`config.mk`:
```
export PLATFORM = ihp-sg13g2
export DESIGN_NAME = uart_tx_serializer
export DESIGN_NICKNAME = d
export VERILOG_FILES = /design/src/rtl/uart_tx_serializer.sv
export SDC_FILE = /design/constraint.sdc
export NUM_CORES = 1
export LEC_CHECK = 0
export BUFFER_PORTS_ARGS = -buffer_cell sg13g2_buf_4
export CAP_MARGIN = 20
export CORE_MARGIN = 20
export CORE_UTILIZATION = 56
export CTS_CLUSTER_SIZE = 7
export DETAILED_ROUTE_END_ITERATION = 12
export PLACE_DENSITY_LB_ADDON = 0.3
export SLEW_MARGIN = 20
export SYNTH_ARGS = -nofsm -noshare
export SYNTH_HDL_FRONTEND = slang
export SYNTH_SLANG_ARGS = --single-unit
export TNS_END_PERCENT = 50
```
`constraint.sdc`:
```
create_clock -name clk -period 4.4 [get_ports clk]
set_input_delay 0.88 -clock clk [delete_from_list [all_inputs] [get_ports clk]]
set_output_delay 0.88 -clock clk [all_outputs]
set_load 0.005 [all_outputs]
```
`src/rtl/uart_tx_serializer.sv`:
```
// ---------------------------------------------------------------------------
// uart_tx_serializer
//
// Transmit side of the UART: pops characters from the TX FIFO one at a time
// and shifts them onto txd as start bit, 5-8 data bits (LSB first), optional
// parity and 1 / 1.5 / 2 stop bits. Line-control inputs use the 16550 LCR
// encoding. Bit timing comes from a 16x (OVERSAMPLE) baud_tick strobe.
//
// Ports
//   clk, rst            clock, asynchronous active-low reset
//   baud_tick           one-clk strobe, OVERSAMPLE per bit period
//   word_len            LCR[1:0]: 0..3 -> 5..8 data bits
//   stop_bits           LCR[2]:   0 -> 1 stop, 1 -> 1.5 (5-bit) or 2 stop
//   parity_en           LCR[3]
//   even_parity         LCR[4]
//   stick_parity        LCR[5]
//   break_ctrl          LCR[6]: holds txd low (FSM keeps running)
//   fifo_empty          FIFO empty flag
//   fifo_rd_en          one-clk pop request
//   fifo_rd_data/valid  FIFO read data, valid one clk after fifo_rd_en
//   txd                 serial line, idle high (registered)
//   tx_busy             FSM not idle (registered)
//   temt                transmitter empty: idle and FIFO empty (combinational)
// ---------------------------------------------------------------------------
module uart_tx_serializer #(
    parameter int WIDTH      = 8,
    parameter int OVERSAMPLE = 16
) (
    input  logic             clk,
    input  logic             rst,
    input  logic             baud_tick,
    input  logic [1:0]       word_len,
    input  logic             stop_bits,
    input  logic             parity_en,
    input  logic             even_parity,
    input  logic             stick_parity,
    input  logic             break_ctrl,
    input  logic             fifo_empty,
    output logic             fifo_rd_en,
    input  logic [WIDTH-1:0] fifo_rd_data,
    input  logic             fifo_rd_valid,
    output logic             txd,
    output logic             tx_busy,
    output logic             temt
);

    // Tick counter must reach the longest period: two stop bits.
    localparam int TW = $clog2(2 * OVERSAMPLE + 1);

    localparam logic [TW-1:0] BIT_TICKS    = TW'(OVERSAMPLE);
    localparam logic [TW-1:0] STOP1_TICKS  = TW'(OVERSAMPLE);
    localparam logic [TW-1:0] STOP15_TICKS = TW'(OVERSAMPLE + OVERSAMPLE / 2);
    localparam logic [TW-1:0] STOP2_TICKS  = TW'(2 * OVERSAMPLE);

    typedef enum logic [2:0] {
        S_IDLE,
        S_FETCH,
        S_START,
        S_DATA,
        S_PARITY,
        S_STOP
    } state_e;

    state_e          state_q,      state_d;
    logic [TW-1:0]   tick_cnt_q,   tick_cnt_d;
    logic [2:0]      bit_cnt_q,    bit_cnt_d;
    logic [7:0]      shreg_q,      shreg_d;
    // Frame format is captured in already-decoded form at fetch time so the
    // whole frame is immune to LCR writes made while it is on the line.
    logic [2:0]      last_bit_q,   last_bit_d;
    logic            parity_en_q,  parity_en_d;
    logic            parity_bit_q, parity_bit_d;
    logic [TW-1:0]   stop_ticks_q, stop_ticks_d;
    logic            txd_q,        txd_d;
    logic            rd_en_q,      rd_en_d;
    logic            busy_q,       busy_d;

    logic [7:0]      rd_byte;
    logic [7:0]      data_mask;
    logic [TW-1:0]   period;
    logic            bit_end;
    logic            line;

    assign rd_byte   = fifo_rd_data[7:0];
    // Only the transmitted data bits take part in the parity calculation.
    assign data_mask = 8'hFF >> (2'd3 - word_len);

    // Length of the current bit period in ticks; STOP is the only variable one.
    assign period  = (state_q == S_STOP) ? stop_ticks_q : BIT_TICKS;
    assign bit_end = baud_tick && (tick_cnt_q == period - TW'(1));

    always_comb begin
        state_d      = state_q;
        tick_cnt_d   = tick_cnt_q;
        bit_cnt_d    = bit_cnt_q;
        shreg_d      = shreg_q;
        last_bit_d   = last_bit_q;
        parity_en_d  = parity_en_q;
        parity_bit_d = parity_bit_q;
        stop_ticks_d = stop_ticks_q;
        rd_en_d      = 1'b0;
        line         = 1'b1;

        // Ticks are only counted inside bit states; a completed period
        // restarts the count for the next bit.
        if (state_q != S_IDLE && state_q != S_FETCH && baud_tick) begin
            tick_cnt_d = bit_end ? '0 : tick_cnt_q + TW'(1);
        end

        case (state_q)
            S_IDLE: begin
                if (!fifo_empty) begin
                    rd_en_d = 1'b1;
                    state_d = S_FETCH;
                end
            end

            S_FETCH: begin
                if (fifo_rd_valid) begin
                    shreg_d     = rd_byte;
                    last_bit_d  = {1'b0, word_len} + 3'd4;
                    parity_en_d = parity_en;
                    if (stick_parity) begin
                        parity_bit_d = ~even_parity;
                    end else begin
                        parity_bit_d = (^(rd_byte & data_mask)) ^ ~even_parity;
                    end
                    if (!stop_bits) begin
                        stop_ticks_d = STOP1_TICKS;
                    end else if (word_len == 2'd0) begin
                        stop_ticks_d = STOP15_TICKS;
                    end else begin
                        stop_ticks_d = STOP2_TICKS;
                    end
                    tick_cnt_d = '0;
                    bit_cnt_d  = '0;
                    state_d    = S_START;
                end
            end

            S_START: begin
                line = 1'b0;
                if (bit_end) begin
                    state_d = S_DATA;
                end
            end

            S_DATA: begin
                line = shreg_q[0];
                if (bit_end) begin
                    shreg_d   = shreg_q >> 1;
                    bit_cnt_d = bit_cnt_q + 3'd1;
                    if (bit_cnt_q == last_bit_q) begin
                        state_d = parity_en_q ? S_PARITY : S_STOP;
                    end
                end
            end

            S_PARITY: begin
                line = parity_bit_q;
                if (bit_end) begin
                    state_d = S_STOP;
                end
            end

            S_STOP: begin
                line = 1'b1;
                if (bit_end) begin
                    // Chain straight into the next character when one waits.
                    if (!fifo_empty) begin
                        rd_en_d = 1'b1;
                        state_d = S_FETCH;
                    end else begin
                        state_d = S_IDLE;
                    end
                end
            end

            default: begin
                state_d = S_IDLE;
            end
        endcase

        // txd lags the state by one clk; break overrides whatever the FSM drives.
        txd_d  = break_ctrl ? 1'b0 : line;
        busy_d = (state_d != S_IDLE);
    end

    always_ff @(posedge clk or negedge rst) begin
        if (!rst) begin
            state_q      <= S_IDLE;
            tick_cnt_q   <= '0;
            bit_cnt_q    <= '0;
            shreg_q      <= '0;
            last_bit_q   <= '0;
            parity_en_q  <= 1'b0;
            parity_bit_q <= 1'b0;
            stop_ticks_q <= STOP1_TICKS;
            txd_q        <= 1'b1;
            rd_en_q      <= 1'b0;
            busy_q       <= 1'b0;
        end else begin
            state_q      <= state_d;
            tick_cnt_q   <= tick_cnt_d;
            bit_cnt_q    <= bit_cnt_d;
            shreg_q      <= shreg_d;
            last_bit_q   <= last_bit_d;
            parity_en_q  <= parity_en_d;
            parity_bit_q <= parity_bit_d;
            stop_ticks_q <= stop_ticks_d;
            txd_q        <= txd_d;
            rd_en_q      <= rd_en_d;
            busy_q       <= busy_d;
        end
    end

    assign txd        = txd_q;
    assign fifo_rd_en = rd_en_q;
    assign tx_busy    = busy_q;
    assign temt       = (state_q == S_IDLE) && fifo_empty;

endmodule

```
==> flow_metrics.env, run 1 <==
export IMPL_die_h_um=114
export IMPL_path_common_cell="buf_4"
export IMPL_netlist_area_um2=3030
export IMPL_worstHoldStart="shreg_q[5]$_DFFE_PN0P_"
export IMPL_place_congestion=0.513
export IMPL_cts_made_buffers=9
export IMPL_clock_path_buffers=2
export IMPL_path_cells="buf_4 > and3_1 > buf_4"
export IMPL_final_core_util_pct=70.7
export IMPL_finalHoldViolCount=0
export IMPL_crit_family="buffers and inverters"
export IMPL_ys_seq_elements=31
export IMPL_dp_cells=209
export IMPL_cts_sinks=31
export IMPL_cts_tree="built"
export IMPL_slew_headroom_pct=81.5
export IMPL_grt_pass1_wl_mm=8.46
export IMPL_cpPeakStageDelay_ns=0.12
export IMPL_ys_top_cells_by_area="dfrbpq_1 50%, xnor2_1 6.2%, o21ai_1 5.4%, nand2_1 3.6%, nor2_1 3.4%"
export IMPL_area_growth_pct=15.9
export IMPL_drv_fanout=0
export IMPL_grt_pass1_vias=1414
export IMPL_nWellTaps=0
export IMPL_cp_required_ns=3.52
export IMPL_postCtsSetupBuffers=0
export IMPL_wl_per_cell_um=23.4
export IMPL_peakVddDrop_mv=1.86
export IMPL_slew_violations=0
export IMPL_htree_levels=3
export IMPL_hold_buffers=0
export IMPL_seqPwrFrac_pct=60.3
export IMPL_syn_avg_cell_area_um2=16.6
export IMPL_finalNonFillerCells=219
export IMPL_dr_total_vias=1364
export IMPL_port_buffers=23
export IMPL_clock_latency_ns=0.22
export IMPL_critPathBufInv=2
export IMPL_p_per_area_nw_per_um2=275
export IMPL_cp_max_fo=4
export IMPL_cts_reportedPaths_clkPinSlew_ns=0.04
export IMPL_nNetsFinal=240
export IMPL_p_clk_share_pct=14.5
export IMPL_die_w_um=114
export IMPL_hold_path_class="reg -> reg"
export IMPL_hpwlAfterDp_mm=4.00
export IMPL_ant_nets=0
export IMPL_syn_nets=202
export IMPL_cp_depth=3
export IMPL_rr_worst_depth=6
export IMPL_power_leakage_nw=111
export IMPL_row_count=18
export IMPL_grt_overflow=0
export IMPL_crit_type="in -> out"
export IMPL_yosysMostFrequentCell="dfrbpq_1"
export IMPL_hold_depth=2
export IMPL_drive_gt1_share_pct=15.5
export IMPL_initial_core_util_pct=61.0
export IMPL_coreArea_um2=4960
export IMPL_p_int_w=0.000720
export IMPL_drt_wl_total_mm=5.13
export IMPL_netlist_instances=182
export IMPL_synth_common_cells="31 x dfrbpq_1, 18 x o21ai_1, 15 x nand2_1, 14 x nor2_1, 13 x xnor2_1"
export IMPL_r2r_start="state_q[2]$_DFF_PN0_"
export IMPL_synth_top_area_cell="dfrbpq_1"
export IMPL_synth_seq_area_share_pct=50.1
export IMPL_cts_resized=0
export IMPL_avgViaCountPerCell=6.23
export IMPL_cpMaxStageDelayCell="and3_1"
export IMPL_p_comb_share_pct=25.2
export IMPL_min_period_ns=2.05
export IMPL_clockRootBuffer="buf_4"
export IMPL_final_setup_tns_ns=0
export IMPL_drcViolationCount=0
export IMPL_skew_ns=0.00464
export IMPL_yosysUniqueCellTypes=28
export IMPL_cp_start_kind="primary input"
export IMPL_max_cap_violations=0
export IMPL_finalCritPeriodShare_pct=46.7
export IMPL_synthFlopType="dfrbpq_1"
export IMPL_tightest_slew_ns=0.464
export IMPL_dr_pass1_iters=4
export IMPL_antenna_found_initial=0
export IMPL_drtIter0Drc=130
export IMPL_max_freq_mhz=487
export IMPL_cp_arrival_ns=1.17
export IMPL_synth_warning_count=1
export IMPL_track_usage_pct=6.06
export IMPL_setup_viol=0
export IMPL_end_kind="output port"
export IMPL_p_sw_share_pct=25.4
export IMPL_netSwitchingPower_w=0.000245
export IMPL_status="completed"
export IMPL_cp_startpoint="fifo_empty"
export IMPL_io_pin_count=24
export IMPL_antenna_cells=0
export IMPL_rsz0062_at_grt="no"
export IMPL_grt_max_degree=9
export IMPL_synth_top_area_share_pct=50.1
export IMPL_dieArea_um2=12900
power by group through the flow:
stage / logic, W / registers, W / clock network [W]
floorplan: 0.000188 / 0.000571 / 0
global placement: 0.000230 / 0.000582 / 0
detailed placement: 0.000240 / 0.000587 / 0
CTS: 0.000242 / 0.000582 / 0.000141
global route: 0.000275 / 0.000592 / 0.000154
finish: 0.000244 / 0.000582 / 0.000140
state kept, by name (all words and copies together), names as in the netlist:
register / flops
parity_en_q: 1
shreg_q: 8
tick_cnt_q: 6
tx_busy: 1
stop_ticks_q: 3
last_bit_q: 3
parity_bit_q: 1
txd: 1
fifo_rd_en: 1
state_q: 3
bit_cnt_q: 3
layer usage:
layer	up-vias	global-route usage, %	wire length (um)
Metal5	-	0	0
Metal4	0	0.152	129
Metal3	27	9.04	2230
Metal1	721	-	-
Metal2	616	16.0	2780
stage by stage:
step / setup WS [ns] / instance area (um^2) / total power, W / hold slack [ns]
2_1_floorplan: 2.53 / 3030 / 0.000759 / 0.262
3_3_place_gp: 2.25 / 3370 / 0.000812 / 0.271
3_5_place_dp: 2.21 / 3370 / 0.000826 / 0.276
4_1_cts: 2.34 / 3510 / 0.000966 / 0.286
5_1_grt: 2.30 / 3510 / 0.00102 / 0.303
6_report: 2.35 / 3510 / 0.000966 / 0.283
worst min-delay path: stages (launching register included):
cell and delay [ns]:
dfrbpq_1 0.18, nand2_1 0.04, o21ai_1 0.04
logic make-up after synthesis:
group                  Yosys count  share of synthesized area, %
multiplexers                     4                          2.40
buffers and inverters           17                          4.01
XOR/XNOR                        19                          9.10
AO/OA/AOI/OAI                   38                          12.5
AND/OR/NAND/NOR                 73                          21.9
flip-flops                      31                          50.1
path summary, 6_finish.rpt:
check,end,slack [ns]
max,temt,2.35
min,shreg_q[5]$_DFFE_PN0P_,0.28
max reg2reg,fifo_rd_en$_DFF_PN0_,2.46
min reg2reg,shreg_q[5]$_DFFE_PN0P_,0.28
max in group asynchronous,tick_cnt_q[4]$_DFF_PN0_,2.80
min in group asynchronous,shreg_q[7]$_DFFE_PN0P_,0.85
final cells by class:
cell class / count / area (um^2)
clock inverter: 1 / 5.44
multi-input combinational: 134 / 1390
clock buffer: 9 / 131
fill: 244 / 1450
sequential: 31 / 1520
timing repair buffer: 33 / 406
inverter: 11 / 59.9
cell usage in the layout, fill, tap and decap left out, drive strengths merged:
master / instances
xor2: 6
buf: 42
mux2: 4
or3: 4
o21ai: 18
dfrbpq: 31
xnor2: 13
nor2: 14
nor4: 2
a221oi: 1
a21o: 5
nand4: 6
nand2: 15
and2: 8
or2: 2
and3: 3
nand2b: 3
nand3: 7
inv: 12
nor3: 4
a21oi: 12
nand3b: 2
a22oi: 2
nor2b: 3
(Power assumes the default switching activity.)
==> run 2: changes to the inputs <==
--- a/config.mk
+++ b/config.mk
@@ -8,7 +8,7 @@
 export BUFFER_PORTS_ARGS = -buffer_cell sg13g2_buf_4
 export CAP_MARGIN = 20
 export CORE_MARGIN = 20
-export CORE_UTILIZATION = 56
+export CORE_UTILIZATION = 51
 export CTS_CLUSTER_SIZE = 7
 export DETAILED_ROUTE_END_ITERATION = 12
 export PLACE_DENSITY_LB_ADDON = 0.3
==> constraint.sdc (replaced) <==
create_clock -name clk -period 1.85 [get_ports clk]
set_input_delay 0.37 -clock clk [delete_from_list [all_inputs] [get_ports clk]]
set_output_delay 0.37 -clock clk [all_outputs]
set_load 0.005 [all_outputs]
==> run 2 against run 1 <==
- first-iteration DRC count fell by 28%
- flip-flop and latch count stayed put
- cell area increased by 0.26%
- worst setup slack worse by 2.1 ns
- sequential share of layout area is 0.11 points lower
- largest cell class unchanged
- die area is 6.3% higher
- non-clock buffer count is 1 higher
- critical path depth grew 3
- largest power group unchanged
- critical path type is now reg -> reg
- clock power up 140%
==> flow_metrics.env, run 2 (synthesized netlist as in run 1, its figures left out) <==
export IMPL_status="completed"
export IMPL_p_comb_share_pct=25.4
export IMPL_dp_cells=210
export IMPL_drv_fanout=0
export IMPL_p_int_w=0.00171
export IMPL_reg_largest_list="shreg_q: 8 flops, tick_cnt_q: 6 flops"
export IMPL_antenna_found_initial=0
export IMPL_p_sw_share_pct=25.2
export IMPL_hold_path_class="reg -> reg"
export IMPL_netSwitchingPower_w=0.000578
export IMPL_cp_arrival_ns=1.74
export IMPL_power_leakage_nw=145
export IMPL_seqPwrFrac_pct=60.2
export IMPL_coreArea_um2=5520
export IMPL_slew_violations=0
export IMPL_hpwlAfterDp_mm=4.03
export IMPL_dieArea_um2=13700
export IMPL_grt_max_degree=9
export IMPL_row_count=19
export IMPL_finalNonFillerCells=220
export IMPL_skew_ns=0.00552
export IMPL_drive_gt1_share_pct=15.9
export IMPL_setup_viol=0
export IMPL_drt_wl_total_mm=5.17
export IMPL_antenna_cells=0
export IMPL_grt_pass1_wl_mm=8.54
export IMPL_area_growth_pct=16.2
export IMPL_finalHoldViolCount=0
export IMPL_hold_buffers=0
export IMPL_track_usage_pct=5.60
export IMPL_total_power_w=0.00229
export IMPL_rsz0062_at_grt="no"
export IMPL_port_buffers=23
export IMPL_peakVddDrop_mv=4.30
export IMPL_top_register="shreg_q"
export IMPL_place_congestion=0.520
export IMPL_cts_tree="built"
export IMPL_clockRootBuffer="buf_4"
export IMPL_ant_nets=0
export IMPL_p_clk_share_pct=14.4
export IMPL_max_freq_mhz=606
export IMPL_largest_reg_flops=8
export IMPL_slew_headroom_pct=83.6
export IMPL_die_w_um=117
export IMPL_drcViolationCount=0
export IMPL_cp_start_kind="flop"
export IMPL_tightest_slew_ns=0.411
export IMPL_clock_latency_ns=0.22
export IMPL_htree_levels=3
export IMPL_max_cap_violations=0
export IMPL_clock_path_buffers=2
export IMPL_dr_total_vias=1387
export IMPL_cts_resized=0
export IMPL_initial_core_util_pct=54.9
export IMPL_cts_sinks=31
export IMPL_cts_reportedPaths_clkPinSlew_ns=0.04
export IMPL_cp_required_ns=1.94
export IMPL_final_cell_mix="32 x buf_4, 31 x dfrbpq_1, 18 x o21ai_1"
export IMPL_die_h_um=117
export IMPL_wl_per_cell_um=23.5
export IMPL_finalCritPeriodShare_pct=89.2
export IMPL_nWellTaps=0
export IMPL_final_setup_tns_ns=0
export IMPL_final_common_cell="buf_4"
export IMPL_min_period_ns=1.65
export IMPL_cp_max_fo=8
export IMPL_crit_type="reg -> reg"
export IMPL_io_pin_count=24
export IMPL_postCtsSetupBuffers=0
export IMPL_p_per_area_nw_per_um2=651
export IMPL_dr_pass1_iters=4
export IMPL_end_kind="flop"
export IMPL_cts_made_buffers=9
export IMPL_grt_pass1_vias=1453
export IMPL_nNetsFinal=241
export IMPL_avgViaCountPerCell=6.30
export IMPL_drtIter0Drc=93
export IMPL_grt_overflow=0
[run 2: critical path, stage by stage (launching register included)]
cell,delay (ns)
dfrbpq_1,0.26
nand3b_1,0.26
or3_1,0.20
a221oi_1,0.21
nand4_1,0.31
mux2_1,0.21
nor3_2,0.07
[run 2: cell type report]
class	count	area [um^2]
sequential	31	1520
inverter	11	59.9
multi-input combinational	134	1390
clock inverter	1	5.44
clock buffer	9	131
fill	282	2000
timing repair buffer	34	415
[run 2: power groups by stage]
stage / Combinational [W] / Sequential, W / Clock, W
finish: 0.000582 / 0.00138 / 0.000329
CTS: 0.000584 / 0.00138 / 0.000338
global route: 0.000651 / 0.00140 / 0.000365
floorplan: 0.000448 / 0.00136 / 0
detailed placement: 0.000577 / 0.00139 / 0
global placement: 0.000553 / 0.00138 / 0
[run 2: per-stage QoR]
step	area [um^2]	utilization, %	setup WS, ns	hold WS (ns)
after floorplan	3030	-	0.427	0.262
after global placement	3380	61.3	0.380	0.271
after detailed placement	3380	61.3	0.264	0.279
after CTS	3520	63.8	0.239	0.289
after global routing	3520	63.8	0.0637	0.281
final	3520	63.8	0.199	0.289
[run 2: worst paths after layout]
path,endpoint,slack (ns),startpoint,depth (start not counted)
max reg2reg,fifo_rd_en$_DFF_PN0_,0.20,state_q[2]$_DFF_PN0_,6
min reg2reg,shreg_q[0]$_DFFE_PN0P_,0.29,shreg_q[0]$_DFFE_PN0P_,2
max in group asynchronous,tick_cnt_q[1]$_DFF_PN0_,1.03,rst,3
min,shreg_q[0]$_DFFE_PN0P_,0.29,shreg_q[0]$_DFFE_PN0P_,2
min in group asynchronous,state_q[1]$_DFF_PN0_,0.37,rst,1
max,fifo_rd_en$_DFF_PN0_,0.20,state_q[2]$_DFF_PN0_,6
[run 2: routing by layer]
metal	up-vias	wire length, um	track usage (%)
Metal3	40	2310	8.95
Metal4	0	154	0
Metal2	624	2700	14.1
Metal5	-	0	0
Metal1	723	-	-
==> run 3: changes to the inputs <==
--- a/config.mk
+++ b/config.mk
@@ -5,7 +5,7 @@
 export SDC_FILE = /design/constraint.sdc
 export NUM_CORES = 1
 export LEC_CHECK = 0
-export BUFFER_PORTS_ARGS = -buffer_cell sg13g2_buf_4
+export BUFFER_PORTS_ARGS = -buffer_cell sg13g2_buf_1
 export CAP_MARGIN = 20
 export CORE_MARGIN = 20
 export CORE_UTILIZATION = 51
==> run 3 against run 2 <==
- critical path depth rose by 1
- clock power barely moved
- final cell count did not move
- worst setup slack got worse by 0.025 ns
- cell area fell by 4.6%
- fmax fell by 1.5%
- clock skew fell by 0.0020 ns
- sequential power barely moved
- global-route usage barely moved
- via count fell by 0.29%
- first-iteration DRC count fell by 51%
- critical endpoint is now shreg_q[6]$_DFFE_PN0P_
- largest cell class unchanged
- largest power group unchanged
==> flow_metrics.env, run 3 (synthesized netlist as in run 1, its figures left out) <==
export IMPL_status="completed"
export IMPL_cp_arrival_ns=1.76
export IMPL_initial_core_util_pct=54.9
export IMPL_timing_hold_ws_ns=0.288
export IMPL_final_cell_mix="33 x buf_1, 31 x dfrbpq_1, 18 x o21ai_1"
export IMPL_die_h_um=117
export IMPL_nWellTaps=0
export IMPL_crit_type="reg -> reg"
export IMPL_dieArea_um2=13700
export IMPL_finalHoldViolCount=0
export IMPL_min_period_ns=1.68
export IMPL_avgViaCountPerCell=6.29
export IMPL_end_kind="flop"
export IMPL_drtIter0Drc=46
export IMPL_clock_latency_ns=0.22
export IMPL_drive_gt1_share_pct=5.45
export IMPL_io_pin_count=24
export IMPL_postCtsSetupBuffers=0
export IMPL_area_growth_pct=10.8
export IMPL_clock_path_buffers=2
export IMPL_cp_max_fo=8
export IMPL_fillers=294
export IMPL_nNetsFinal=241
export IMPL_cts_reportedPaths_clkPinSlew_ns=0.04
export IMPL_slew_headroom_pct=86.4
export IMPL_die_w_um=117
export IMPL_top_register="shreg_q"
export IMPL_power_leakage_nw=149
export IMPL_finalCritPeriodShare_pct=90.6
export IMPL_final_common_cell="buf_1"
export IMPL_total_power_w=0.00227
export IMPL_clockRootBuffer="buf_4"
export IMPL_ant_nets=0
export IMPL_wl_per_cell_um=23.5
export IMPL_cts_resized=0
export IMPL_drcViolationCount=0
export IMPL_grt_max_degree=9
export IMPL_antenna_cells=0
export IMPL_cp_start_kind="flop"
export IMPL_grt_overflow=0
export IMPL_dp_cells=210
export IMPL_row_count=19
export IMPL_cp_required_ns=1.94
export IMPL_track_usage_pct=5.58
export IMPL_dr_total_vias=1383
export IMPL_wl_metal2_mm=2.71
export IMPL_grt_pass1_vias=1427
export IMPL_cts_tree="built"
export IMPL_hpwlAfterDp_mm=4.06
export IMPL_dr_pass1_iters=4
export IMPL_cts_made_buffers=9
export IMPL_tightest_slew_ns=0.341
export IMPL_hold_path_class="reg -> reg"
export IMPL_drt_wl_total_mm=5.17
export IMPL_place_congestion=0.521
export IMPL_reg_largest_list="shreg_q: 8 flops, tick_cnt_q: 6 flops"
export IMPL_hold_buffers=0
export IMPL_largest_reg_flops=8
export IMPL_metal3_length_mm=2.33
export IMPL_skew_ns=0.00350
export IMPL_rsz0062_at_grt="no"
export IMPL_coreArea_um2=5520
export IMPL_final_setup_tns_ns=0
export IMPL_grt_pass1_wl_mm=8.51
export IMPL_wl_metal4_um=140
export IMPL_slew_violations=0
export IMPL_cts_sinks=31
export IMPL_drv_fanout=0
export IMPL_max_cap_violations=0
export IMPL_setup_viol=0
export IMPL_htree_levels=3
export IMPL_peakVddDrop_mv=5.86
export IMPL_finalNonFillerCells=220
export IMPL_p_per_area_nw_per_um2=677
export IMPL_max_freq_mhz=597
export IMPL_port_buffers=23
export IMPL_antenna_found_initial=0
## run 3: cell count changes in the layout (fill, tap and decap cells not counted)
cell | previous run | this run
buf_1 | 10 | 33
buf_4 | 32 | 10
buf_2 | 1 | 0
## run 3: cell type report
cell class	instances	area, um^2	area share (%)
inverter	11	59.9	1.78
sequential	31	1520	45.2
clock buffer	9	131	3.89
multi-input combinational	134	1390	41.4
timing repair buffer	34	254	7.56
clock inverter	1	5.44	0.162
## run 3: per-layer routing
metal | GRT usage [%] | share of wire [%] | up-vias
Metal5 | 0 | 0 | -
Metal4 | 0.138 | 2.7 | 0
Metal3 | 8.93 | 45 | 24
Metal2 | 13.9 | 52 | 635
Metal1 | - | - | 724
## run 3: path summary, 6_finish.rpt
check	startpoint	endpoint	slack, ns	cells past startpoint
max in group asynchronous	rst	tick_cnt_q[5]$_DFF_PN0_	0.94	3
min in group asynchronous	rst	shreg_q[1]$_DFFE_PN0P_	0.49	1
min reg2reg	shreg_q[3]$_DFFE_PN0P_	shreg_q[3]$_DFFE_PN0P_	0.29	2
max reg2reg	state_q[2]$_DFF_PN0_	shreg_q[6]$_DFFE_PN0P_	0.17	7
min	shreg_q[3]$_DFFE_PN0P_	shreg_q[3]$_DFFE_PN0P_	0.29	2
max	state_q[2]$_DFF_PN0_	shreg_q[6]$_DFFE_PN0P_	0.17	7
## run 3: critical path: stages (launching register included)
cell	delay, ns
dfrbpq_1	0.26
nand3b_1	0.25
or3_1	0.20
a221oi_1	0.22
buf_1	0.19
a21oi_2	0.15
buf_1	0.17
o21ai_1	0.11
## run 3: power breakdown
group          total [W]  internal, W  switching [W]
Clock           0.000330     0.000179       0.000151
Combinational   0.000565     0.000251       0.000314
Sequential       0.00138      0.00126       0.000114
## run 3: through the flow
stage | area [um^2] | utilization [%] | setup WS [ns]
floorplan | 3030 | - | 0.427
global placement | 3220 | 58.4 | 0.357
detailed placement | 3220 | 58.4 | 0.238
CTS | 3360 | 60.9 | 0.210
global route | 3360 | 60.9 | 0.0668
finish | 3360 | 60.9 | 0.174
